## src/rtl/ll_head_pop.sv

```systemverilog
// ll_head_pop: pops the head node of a linked list.
// It reads the head node (payload and next pointer) from node memory, returns the
// payload to the requester, drives the head-pointer update interface, and hands
// the freed node back to the free-list manager.
//
// state | meaning
// ------+--------------------------------------------------------------
// IDLE  | ready for a request; cur_hd_ptr is latched on accept
// RD    | one-cycle node-memory read strobe at the latched head
// WAIT  | waits for the memory read latency, then captures data/next pointer
// UPD   | one-cycle head update (or list-empty) pulse and free pulse
// RESP  | response held until the requester takes it
module ll_head_pop #(
    parameter int PTR_WD     = 4,
    parameter int DATA_WD    = 8,
    parameter int MEM_RD_LAT = 1,
    parameter int CNT_WD     = 16
) (
    input  logic               clk,
    input  logic               reset_n,
    input  logic               pop_req_vld,
    output logic               pop_req_rdy,
    output logic               pop_rsp_vld,
    input  logic               pop_rsp_rdy,
    output logic [DATA_WD-1:0] pop_rsp_data,
    output logic               pop_rsp_empty,
    input  logic [PTR_WD-1:0]  cur_hd_ptr,
    output logic               mem_rd_en,
    output logic [PTR_WD-1:0]  mem_rd_addr,
    input  logic [DATA_WD-1:0] mem_rd_data,
    input  logic [PTR_WD-1:0]  mem_rd_nxt_ptr,
    output logic               upd_hd_ptr,
    output logic               make_ll_empty,
    output logic [PTR_WD-1:0]  new_hd_ptr,
    output logic               free_ptr_vld,
    output logic [PTR_WD-1:0]  free_ptr,
    output logic [CNT_WD-1:0]  pop_cnt
);

    localparam logic [PTR_WD-1:0] NULL_PTR = '1;
    // Latency is limited to 1..4, so the wait counter needs only two bits.
    localparam logic [1:0]        LAT_M1   = 2'(MEM_RD_LAT - 1);

    typedef enum logic [2:0] {
        IDLE,
        RD,
        WAIT,
        UPD,
        RESP
    } state_t;

    state_t              state;
    logic [PTR_WD-1:0]   hd_q;
    logic [DATA_WD-1:0]  data_q;
    logic [1:0]          wait_cnt;

    // Pop sequencer with all outputs registered; pulse outputs default low each cycle.
    always_ff @(posedge clk) begin
        if (reset_n) begin
            state         <= IDLE;
            hd_q          <= NULL_PTR;
            data_q        <= '0;
            wait_cnt      <= '0;
            pop_req_rdy   <= 1'b0;
            pop_rsp_vld   <= 1'b0;
            pop_rsp_data  <= '0;
            pop_rsp_empty <= 1'b0;
            mem_rd_en     <= 1'b0;
            mem_rd_addr   <= NULL_PTR;
            upd_hd_ptr    <= 1'b0;
            make_ll_empty <= 1'b0;
            new_hd_ptr    <= NULL_PTR;
            free_ptr_vld  <= 1'b0;
            free_ptr      <= NULL_PTR;
            pop_cnt       <= '0;
        end else begin
            mem_rd_en     <= 1'b0;
            upd_hd_ptr    <= 1'b0;
            make_ll_empty <= 1'b0;
            free_ptr_vld  <= 1'b0;
            case (state)
                IDLE: begin
                    pop_req_rdy <= 1'b1;
                    if (pop_req_vld && pop_req_rdy) begin
                        pop_req_rdy <= 1'b0;
                        hd_q        <= cur_hd_ptr;
                        if (cur_hd_ptr == NULL_PTR) begin
                            // Empty list: answer directly, no memory traffic.
                            state         <= RESP;
                            pop_rsp_vld   <= 1'b1;
                            pop_rsp_empty <= 1'b1;
                            pop_rsp_data  <= '0;
                        end else begin
                            state       <= RD;
                            mem_rd_en   <= 1'b1;
                            mem_rd_addr <= cur_hd_ptr;
                        end
                    end
                end
                RD: begin
                    state    <= WAIT;
                    wait_cnt <= LAT_M1;
                end
                WAIT: begin
                    if (wait_cnt == 2'd0) begin
                        state        <= UPD;
                        data_q       <= mem_rd_data;
                        new_hd_ptr   <= mem_rd_nxt_ptr;
                        free_ptr_vld <= 1'b1;
                        free_ptr     <= hd_q;
                        if (mem_rd_nxt_ptr == NULL_PTR) begin
                            make_ll_empty <= 1'b1;
                        end else begin
                            upd_hd_ptr <= 1'b1;
                        end
                    end else begin
                        wait_cnt <= wait_cnt - 2'd1;
                    end
                end
                UPD: begin
                    state         <= RESP;
                    pop_cnt       <= pop_cnt + 1'b1;
                    pop_rsp_vld   <= 1'b1;
                    pop_rsp_empty <= 1'b0;
                    pop_rsp_data  <= data_q;
                end
                RESP: begin
                    if (pop_rsp_rdy) begin
                        state         <= IDLE;
                        pop_req_rdy   <= 1'b1;
                        pop_rsp_vld   <= 1'b0;
                        pop_rsp_empty <= 1'b0;
                        pop_rsp_data  <= '0;
                    end
                end
                default: state <= IDLE;
            endcase
        end
    end

endmodule

```

## config.mk

```make
export PLATFORM = ihp-sg13g2
export DESIGN_NAME = ll_head_pop
export DESIGN_NICKNAME = d
export VERILOG_FILES = /design/src/rtl/ll_head_pop.sv
export SDC_FILE = /design/constraint.sdc
export NUM_CORES = 1
export LEC_CHECK = 0
export ABC_AREA = 0
export BUFFER_PORTS_ARGS = -buffer_cell sg13g2_buf_2
export CORE_MARGIN = 20
export CORE_UTILIZATION = 55
export DETAILED_ROUTE_END_ITERATION = 7
export PLACE_DENSITY = 0.8
export SYNTH_ARGS = -nofsm -noshare
export SYNTH_HDL_FRONTEND = slang
export SYNTH_SLANG_ARGS = --single-unit
```

## constraint.sdc

```tcl
create_clock -name clk -period 1.19 [get_ports clk]
set_input_delay 0.119 -clock clk [delete_from_list [all_inputs] [get_ports clk]]
set_output_delay 0.119 -clock clk [all_outputs]
set_load 0.005 [all_outputs]
```

* After elaboration in Yosys (flattened, before gate mapping)
Cells that the tools add are included.
** Operators by class
- Add/sub/neg operators :: 2
- Equality and inequality tests :: 11
- Mux-type cells :: 23
- Bitwise operators :: 5
- Reductions and logical operators :: 16
** Operator list (number)
- $mux W8 :: 3
- $pmux W8 S3 :: 1
- $add A16 B1 Y16 const B :: 1
- $pmux W3 S5 :: 1
- $mux W3 :: 4
- $ne A2 B2 Y1 const B :: 5
- $mux W1 :: 9
- $eq A4 B4 Y1 const B :: 2
- $reduce_and A2 Y1 :: 4
- $eq A3 B2 Y1 const B :: 2
- $pmux W1 S3 :: 2
- $reduce_and A3 Y1 :: 2
- $reduce_or A3 Y1 :: 2
- $not A1 Y1 :: 5
- $pmux W2 S2 :: 1
- $reduce_and A4 Y1 :: 1
- $reduce_bool A2 Y1 :: 2
- $eq A3 B1 Y1 const B :: 1
- $eq A3 B3 Y1 const B :: 1
- $logic_not A3 Y1 :: 1
- $reduce_bool A3 Y1 :: 1
- $logic_not A2 Y1 :: 1
- $mux W2 :: 1
- $pmux W1 S2 :: 1
- other kinds (3) :: 3
** Storage, ports and cells
- Bits in registers :: 60
- Input bits :: 20
- Output and inout port bits :: 43
- Logic and storage cells :: 73

* Longest topological paths before layout
Gate-level depths: netlist (run 1).
- Depth after elaboration :: 4
- Depth in mapped cells :: 7

* Worst setup path before layout (run 1)
Ideal clock, no wire load.
- Kind :: reg2reg
- Start :: register pop_cnt[2]
- End :: register pop_cnt[15]
- Arrival time :: 0.961 ns
- Data required time :: 1.068 ns
- Setup slack :: 0.108 ns
- Stages on the path, launching flop included :: 5
- Clock period less this slack :: 1.082 ns
- Cells stage by stage :: dfrbpq_1 nand4_1 or3_2 nor3_1 mux2_1
** On the way
- Longest elaborated chain between the ends :: 1
** RTL lines
- start, declared :: RTL line 37 : output logic [CNT_WD-1:0] pop_cnt
- start signal, assigned :: RTL line 122 : pop_cnt <= pop_cnt + 1'b1;
- $add A16 B1 Y16 :: RTL line 122
No other way between the ends.
A chain may end at the register's enable or synchronous reset.

* Worst setup path in the final report (run 1)
- Start :: register state[0]
- End :: register pop_cnt[9]
** On the way
- Longest elaborated chain between the ends :: 1
** RTL lines
- start, declared :: RTL line 52 : state_t state;
- start signal, assigned :: RTL line 60 : state <= IDLE;
- start signal, assigned :: RTL line 89 : state <= RESP;
- start signal, assigned :: RTL line 94 : state <= RD;
- $eq A3 B2 Y1 :: RTL line 81 : case (state)
No other way between the ends.

==> results of run 1 <==
layout make-up:
type                       instances  area (sq um)  share of cell area
clock buffer                      17           392              0.0573
clock inverter                     4          21.8             0.00318
inverter                          10          54.4             0.00796
multi-input combinational        214          1980               0.290
sequential                        60          2940               0.430
tie                               60           435              0.0637
timing repair buffer             103          1010               0.148
cell usage after synthesis:
library cell | count | area share
nand3_1 | 15 | 0.026
nor2b_1 | 4 | 0.0070
xnor2_1 | 7 | 0.020
tiehi | 1 | 0.0014
nor3_1 | 8 | 0.014
a22oi_1 | 1 | 0.0021
and3_1 | 3 | 0.0073
buf_8 | 3 | 0.014
or4_1 | 1 | 0.0028
inv_1 | 10 | 0.010
a221oi_1 | 1 | 0.0028
buf_4 | 4 | 0.011
mux2_1 | 2 | 0.0070
dfrbpq_1 | 60 | 0.57
or3_2 | 1 | 0.0028
or2_1 | 2 | 0.0035
buf_1 | 6 | 0.0084
nand2_1 | 58 | 0.081
buf_2 | 4 | 0.0070
or3_1 | 2 | 0.0049
nand4_1 | 7 | 0.015
nor4_2 | 3 | 0.013
o21ai_1 | 29 | 0.051
and4_1 | 3 | 0.0084
xor2_1 | 1 | 0.0028
nor2_1 | 29 | 0.041
nor4_1 | 1 | 0.0021
and2_1 | 7 | 0.012
nand2b_1 | 4 | 0.0070
nand3b_1 | 7 | 0.017
a21oi_1 | 18 | 0.031
flip-flops by register name, indices dropped and copies added, names as in the netlist, 2 cells and up:
signal,count
hd_q,4
state,3
pop_cnt,16
new_hd_ptr,4
mem_rd_addr,4
free_ptr,4
pop_rsp_data,8
wait_cnt,2
data_q,8
timing repair:
action / CTS / global route
setup endpoints to repair: 0 / 12
resized for setup: 0 / 1
endpoints found under the hold margin: 16 / 0
setup buffers: 0 / 4
hold buffers: 14 / 0
metal layers:
layer | up-vias | part of all wire
Metal5 | - | 0
Metal2 | 1080 | 0.57
Metal1 | 1344 | -
Metal3 | 35 | 0.40
Metal4 | 0 | 0.029
worst paths after layout:
path	from	end	slack, ns	depth (start not counted)
hold reg to reg	data_q[2]	pop_rsp_data[2]	0.28	2
hold / removal	cur_hd_ptr[3]	hd_q[3]	0.06	3
setup reg to reg	state[0]	pop_cnt[9]	0.04	5
setup / recovery	state[0]	pop_cnt[9]	0.04	5
cell families after synthesis:
logic type | after synthesis | synth area share
other cells | 1 | 0.00140
simple gates | 155 | 0.265
buf+inv | 27 | 0.0507
xor+xnor | 8 | 0.0224
flops | 60 | 0.567
mux | 2 | 0.00700
compound gates | 49 | 0.0871
worst max-delay path: cells and delay by family, from the launching register on:
kind / cells / cell delay (ns)
and+or+nand+nor: 3 / 0.60
DFF: 1 / 0.25
buffers and inverters: 1 / 0.10
AOI/OAI and AO/OA: 1 / 0.07
report_power, final:
group	internal (mW)	switching (mW)
registers	3.08	0.124
clock network	1.02	0.551
logic	0.433	0.574
total	4.53	1.25
==> results.yml, run 1 <==
run_status:
  status: "complete, but fails checks"
  violations: "max-fanout violations"
synthesis:
  avgSynthCellArea_sq_um: 17.2
  postSynthCellCount: 302
  ys_seq_elements: 60
  netlist_area_sq_mm: 0.00519
  seq_area_frac_synth: 0.567
  synth_cell_type_count: 31
  yosys_warnings: 1
place:
  finalWeightedCongestion: 0.509
  port_buffers: 62
  placed_area_sq_mm: 0.00615
  place_ws_ns: 0.0397
  dp_hpwl_mm: 7.25
  placedCellCount: 429
critical_path:
  worst_path_max_delay_cell: "or4_1"
  cp.arrival_ns: 1.34
  required_ns: 1.39
  crit_type: "flip-flop to flip-flop"
  cp_slowest_stage_delay_ns: 0.26
  timing.critical_path.cells: "nand2_1 > or4_1 > buf_1 > or3_1 > a21oi_1"
  crit_path_start_kind: "flip-flop"
  critPathCaptureType: "flip-flop"
  critPathMaxFanout: 7
timing:
  period_share: 0.963
  relSlewSlack: 0.909
  hold_slack_ns: 0.0579
  finalHoldViolCount: 0
  rsz0062_at_grt: "true"
  fin_ws_ns: 0.0437
  drv_fanout: 1
  slew_viol_final: 0
  fin_crit_ns: 1.15
  fin_setup_tns_ns: 0
  setup_viol: 0
  fmax_mhz: 872
  worstMarginPinSlew_ns: 0.229
  fin_skew_ns: 0.00379
layout:
  layout_commonest_cell: "buf_2"
  final_cell_mix: "buf_2 (68), dfrbpq_1 (60), tiehi (60)"
  finalNonFillerCells: 468
  final_core_util: 0.781
  area_delta_synth_final_pct: 31.9
  layout.nets: 486
  fillers: 353
  stdcell_area_sq_mm: 0.00684
  diodes: 0
  layout-drive-gt1-share: 0.197
min_path:
  worstHoldPathType: "primary input to flip-flop"
routing:
  wl_metal2_mm: 5.59
  ant_nets: 0
  wl_metal4_um: 285
  dr.pass1.iters: 4
  drc: 0
  num_vias: 2459
  first_iter_violations: 126
  wire_per_inst_um: 21.0
  wl_metal3_mm: 3.93
  drt-total-wl_mm: 9.81
  vias_per_cell: 5.25
clocking:
  clk_latency_ns: 0.33
  htreeDepth: 4
  clockBufferDepth: 2
  cts_root_buf: "buf_4"
  cts_tree: "done"
  path_clk_slew_ns: 0.03
  cts_made_buffers: 17
  cts.sinks: 60
global_routing:
  antenna_found_initial: 0
  grt_max_degree: 17
  grt_util_metal3: 0.109
  grt_use_total: 0.0736
  grt_first_pass_wirelength_mm: 15.6
  grt_use_metal4: 0.00416
  grt_overflow: 0
  grtUsagemetal2: 0.193
  grt_pass1_vias: 2533
  busiest_layer: "Metal2"
floorplanning:
  start_util: 0.592
  die_h_um: 137
  die_w_um: 137
  io_pins: 63
  taps: 0
  core-area_sq_mm: 0.00875
  rows: 24
  fp.dieArea_sq_mm: 0.0188
power:
  p_leak_nw: 166
  power.total_mw: 5.78
  peakVddDrop_uv: 9050
  power_density_mw_per_mm2: 846
run:
  max_cap_viol_count: 0
Power figures use the tool's default switching activity.
==> run 2: changes to the inputs <==
--- a/config.mk
+++ b/config.mk
@@ -7,10 +7,10 @@
 export LEC_CHECK = 0
 export ABC_AREA = 0
 export BUFFER_PORTS_ARGS = -buffer_cell sg13g2_buf_2
-export CORE_MARGIN = 20
-export CORE_UTILIZATION = 55
+export CORE_UTILIZATION = 50
 export DETAILED_ROUTE_END_ITERATION = 7
-export PLACE_DENSITY = 0.8
+export PLACE_DENSITY = 0.73
+export SKIP_CTS_REPAIR_TIMING = 1
 export SYNTH_ARGS = -nofsm -noshare
 export SYNTH_HDL_FRONTEND = slang
 export SYNTH_SLANG_ARGS = --single-unit
==> results.yml, run 2 (synthesis results as in run 1) <==
layout:
  reg_top3: "pop_cnt (16), data_q (8), pop_rsp_data (8)"
  layout.nets: 488
  diodes: 0
  area_delta_synth_final_pct: 32.3
  final_cell_mix: "buf_2 (69), tiehi (60), dfrbpq_1 (59)"
  largest_reg_flops: 16
  finalNonFillerCells: 470
  layout_commonest_cell: "buf_2"
  regMostFlops: "pop_cnt"
  layout-drive-gt1-share: 0.204
clocking:
  path_clk_slew_ns: 0.03
  clockBufferDepth: 2
  cts.sinks: 60
  htreeDepth: 4
  clk_latency_ns: 0.33
  cts_made_buffers: 17
  cts_root_buf: "buf_4"
  cts_tree: "done"
timing:
  worstMarginPinSlew_ns: 0.219
  fin_ws_ns: 0.0490
  hold_slack_ns: 0.0533
  drv_fanout: 1
  fin_crit_ns: 1.14
  period_share: 0.959
  fmax_mhz: 876
  relSlewSlack: 0.913
  finalHoldViolCount: 0
  slew_viol_final: 0
  setup_viol: 0
  fin_skew_ns: 0.00297
power:
  p_leak_nw: 230
  peakVddDrop_uv: 8960
  power_density_mw_per_mm2: 846
global_routing:
  grt_pass1_vias: 2432
  grt_use_total: 0.0716
  grt_max_degree: 17
  grt_first_pass_wirelength_mm: 15.1
  antenna_found_initial: 0
  grt_overflow: 0
critical_path:
  crit_type: "flip-flop to flip-flop"
  critPathCaptureType: "flip-flop"
  cp.arrival_ns: 1.34
  required_ns: 1.39
  crit_path_start_kind: "flip-flop"
  critPathMaxFanout: 7
place:
  placedCellCount: 431
  finalWeightedCongestion: 0.482
  dp_hpwl_mm: 7.16
  place_ws_ns: 0.0171
  port_buffers: 62
routing:
  vias_per_cell: 5.29
  dr.pass1.iters: 4
  wl_metal2_mm: 5.40
  first_iter_violations: 127
  wire_per_inst_um: 20.8
  num_vias: 2485
  drc: 0
  wl_metal3_mm: 4.06
  drt-total-wl_mm: 9.79
  ant_nets: 0
  wl_metal4_um: 332
min_path:
  worstHoldPathType: "primary input to flip-flop"
floorplanning:
  core-area_sq_mm: 0.00995
  rows: 26
  start_util: 0.521
  fp.dieArea_sq_mm: 0.0187
  taps: 0
  die_w_um: 137
  io_pins: 63
  die_h_um: 137
run:
  max_cap_viol_count: 0
run_status:
  status: "complete, but fails checks"
  violations: "max-fanout violations"
==> run 2: cell types whose count changed in the layout (fill, tap and decap cells not counted), sizes merged <==
cell and change:
dlygate4sd3 -1, buf +3
==> run 2: per-stage QoR <==
step	power (mW)	util	setup TNS [ns]	cell area, sq um
final	5.80	0.689	0	6860
after global placement	4.15	0.619	0	6170
after CTS	5.77	0.661	-0.00273	6580
after global routing	6.09	0.689	-0.0369	6860
after detailed placement	4.17	0.619	0	6170
after floorplan	3.88	-	0	5610
==> run 2: worst paths after layout <==
path / start / endpoint / slack [ns] / cells after the start
max: pop_cnt[0] / pop_cnt[10] / 0.05 / 5
min reg2reg: data_q[6] / pop_rsp_data[6] / 0.28 / 2
max reg2reg: pop_cnt[0] / pop_cnt[10] / 0.05 / 5
min: cur_hd_ptr[1] / hd_q[1] / 0.05 / 3
==> run 2: report_power, final <==
group          total, mW  switching (mW)  internal, mW
registers           3.21           0.124          3.08
clock network       1.59           0.565          1.02
logic               1.01           0.565         0.444
==> run 2: layout make-up <==
| cell class | instances | area, sq um |
|---|---|---|
| repair buffers | 105 | 1030 |
| multi-input cells | 214 | 1990 |
| fillers | 490 | 3100 |
| flip-flops and latches | 60 | 2940 |
| clock buffers | 17 | 392 |
| clock inverters | 4 | 21.8 |
| inverters | 10 | 54.4 |
| tie cells | 60 | 435 |
==> run 2: layer usage <==
layer,vias to the layer above,track usage,part of all wire
Metal1,1345,-,-
Metal3,72,0.108,0.41
Metal4,0,0,0.034
Metal2,1068,0.189,0.55
Metal5,-,0,0
==> run 2: critical path, cell delays in order (launching register included) <==
cell and delay [ns]:
dfrbpq_2 0.20, nand4_1 0.14, buf_4 0.12, or4_1 0.30, or3_1 0.18, a21oi_1 0.07
==> run 3: changes to the inputs <==
--- a/config.mk
+++ b/config.mk
@@ -9,7 +9,7 @@
 export BUFFER_PORTS_ARGS = -buffer_cell sg13g2_buf_2
 export CORE_UTILIZATION = 50
 export DETAILED_ROUTE_END_ITERATION = 7
-export PLACE_DENSITY = 0.73
+export PLACE_DENSITY = 0.74
 export SKIP_CTS_REPAIR_TIMING = 1
 export SYNTH_ARGS = -nofsm -noshare
 export SYNTH_HDL_FRONTEND = slang
==> results.yml, run 3 (synthesis results as in run 1) <==
run_status:
  status: "complete, but fails checks"
  violations: "max-fanout violations"
floorplanning:
  taps: 0
  start_util: 0.521
  fp.dieArea_sq_mm: 0.0187
  rows: 26
  die_h_um: 137
  die_w_um: 137
  io_pins: 63
  core-area_sq_mm: 0.00995
timing:
  rsz0062_at_grt: "true"
  fmax_mhz: 881
  drv_fanout: 1
  slew_viol_final: 0
  fin_setup_tns_ns: 0
  worstMarginPinSlew_ns: 0.246
  fin_skew_ns: 0.00196
  hold_slack_ns: 0.0581
  fin_crit_ns: 1.13
  period_share: 0.953
  setup_viol: 0
  finalHoldViolCount: 0
  relSlewSlack: 0.902
critical_path:
  critPathMaxFanout: 8
  required_ns: 1.40
  r2r_end: "data_q[6]"
  r2r-start: "state[0]"
  crit_type: "flip-flop to flip-flop"
  worstRegToRegCells: 7
  crit_path_start_kind: "flip-flop"
  rrSetupSlack_ns: 0.06
  cp.arrival_ns: 1.34
  critPathCaptureType: "flip-flop"
power:
  peakVddDrop_uv: 7430
  p_comb_frac: 0.176
  power_density_mw_per_mm2: 847
  p_int_mw: 4.56
  pwr-share-clk: 0.272
  swShare: 0.216
  pwr-share-seq: 0.552
  p_sw_mw: 1.25
  p_leak_nw: 230
global_routing:
  grt_pass1_vias: 2424
  grt_use_total: 0.0712
  grt_overflow: 0
  antenna_found_initial: 0
  grt_first_pass_wirelength_mm: 15.0
  grt_max_degree: 17
place:
  finalWeightedCongestion: 0.497
  placed_area_sq_mm: 0.00617
  placedCellCount: 432
  port_buffers: 62
  dp_hpwl_mm: 7.26
routing:
  drt-total-wl_mm: 9.66
  ant_nets: 0
  vias_per_cell: 5.25
  num_vias: 2471
  first_iter_violations: 152
  drc: 0
  wire_per_inst_um: 20.5
  dr.pass1.iters: 4
layout:
  regMostFlops: "pop_cnt"
  layout-drive-gt1-share: 0.202
  fillers: 499
  stdcell_area_sq_mm: 0.00686
  diodes: 0
  area_delta_synth_final_pct: 32.3
  reg_top3: "pop_cnt (16), data_q (8), pop_rsp_data (8)"
  final_cell_mix: "buf_2 (69), tiehi (60), dfrbpq_1 (59)"
  largest_reg_flops: 16
  layout.nets: 489
  layout_commonest_cell: "buf_2"
  finalNonFillerCells: 471
clocking:
  clk_latency_ns: 0.33
  cts_root_buf: "buf_4"
  path_clk_slew_ns: 0.03
  cts_made_buffers: 17
  cts.sinks: 60
  cts_tree: "done"
  htreeDepth: 4
  clockBufferDepth: 2
min_path:
  whs_endpoint: "hd_q[0]"
  worstHoldPathType: "primary input to flip-flop"
  holdPathStages: 3
  hold_start: "cur_hd_ptr[0]"
run:
  max_cap_viol_count: 0
==> run 3: power groups by stage <==
stage | combinational (mW) | clock, mW | sequential, mW
after detailed placement | 0.949 | 0 | 3.23
after global placement | 0.934 | 0 | 3.22
final | 1.02 | 1.58 | 3.21
after floorplan | 0.693 | 0 | 3.19
after global routing | 1.15 | 1.71 | 3.23
after CTS | 0.957 | 1.61 | 3.20
==> run 3: per-stage QoR <==
stage	util	setup slack, ns	total power [mW]
2_1_floorplan	-	0.108	3.88
3_3_place_gp	0.619	0.0442	4.15
3_5_place_dp	0.619	0.0115	4.18
4_1_cts	0.661	-0.0100	5.77
5_1_grt	0.689	-0.00949	6.09
6_report	0.689	0.0555	5.81
==> run 3: worst max-delay path by stage <==
stage,slack [ns],from,end
floorplan,0.11,pop_cnt[2],pop_cnt[15]
global placement,0.04,state[1],data_q[1]
detailed placement,0.01,pop_cnt[0],pop_cnt[14]
CTS,-0.01,pop_cnt[0],pop_cnt[14]
global route,-0.009,state[0],data_q[6]
finish,0.06,state[0],data_q[6]
==> run 3: per-layer routing <==
metal | track usage | routed length, um | vias up
Metal1 | - | - | 1342
Metal2 | 0.199 | 5740 | 1075
Metal3 | 0.0986 | 3730 | 54
Metal4 | 0 | 186 | 0
Metal5 | 0 | 0 | -
==> run 3: worst max-delay path, cell delays in order (launching register included) <==
cell      delay [ns]
dfrbpq_1        0.23
buf_2           0.14
nor2_1          0.09
nand3b_1        0.15
buf_2           0.15
buf_1           0.12
nand2_1         0.05
a21oi_1         0.07
==> run 3: area by class of cell <==
type / instances / area (sq um) / area share
inverter: 10 / 54.4 / 0.00793
multi-input combinational: 214 / 1990 / 0.290
timing repair buffer: 106 / 1030 / 0.150
clock buffer: 17 / 392 / 0.0571
clock inverter: 4 / 21.8 / 0.00317
sequential: 60 / 2940 / 0.429
tie: 60 / 435 / 0.0635
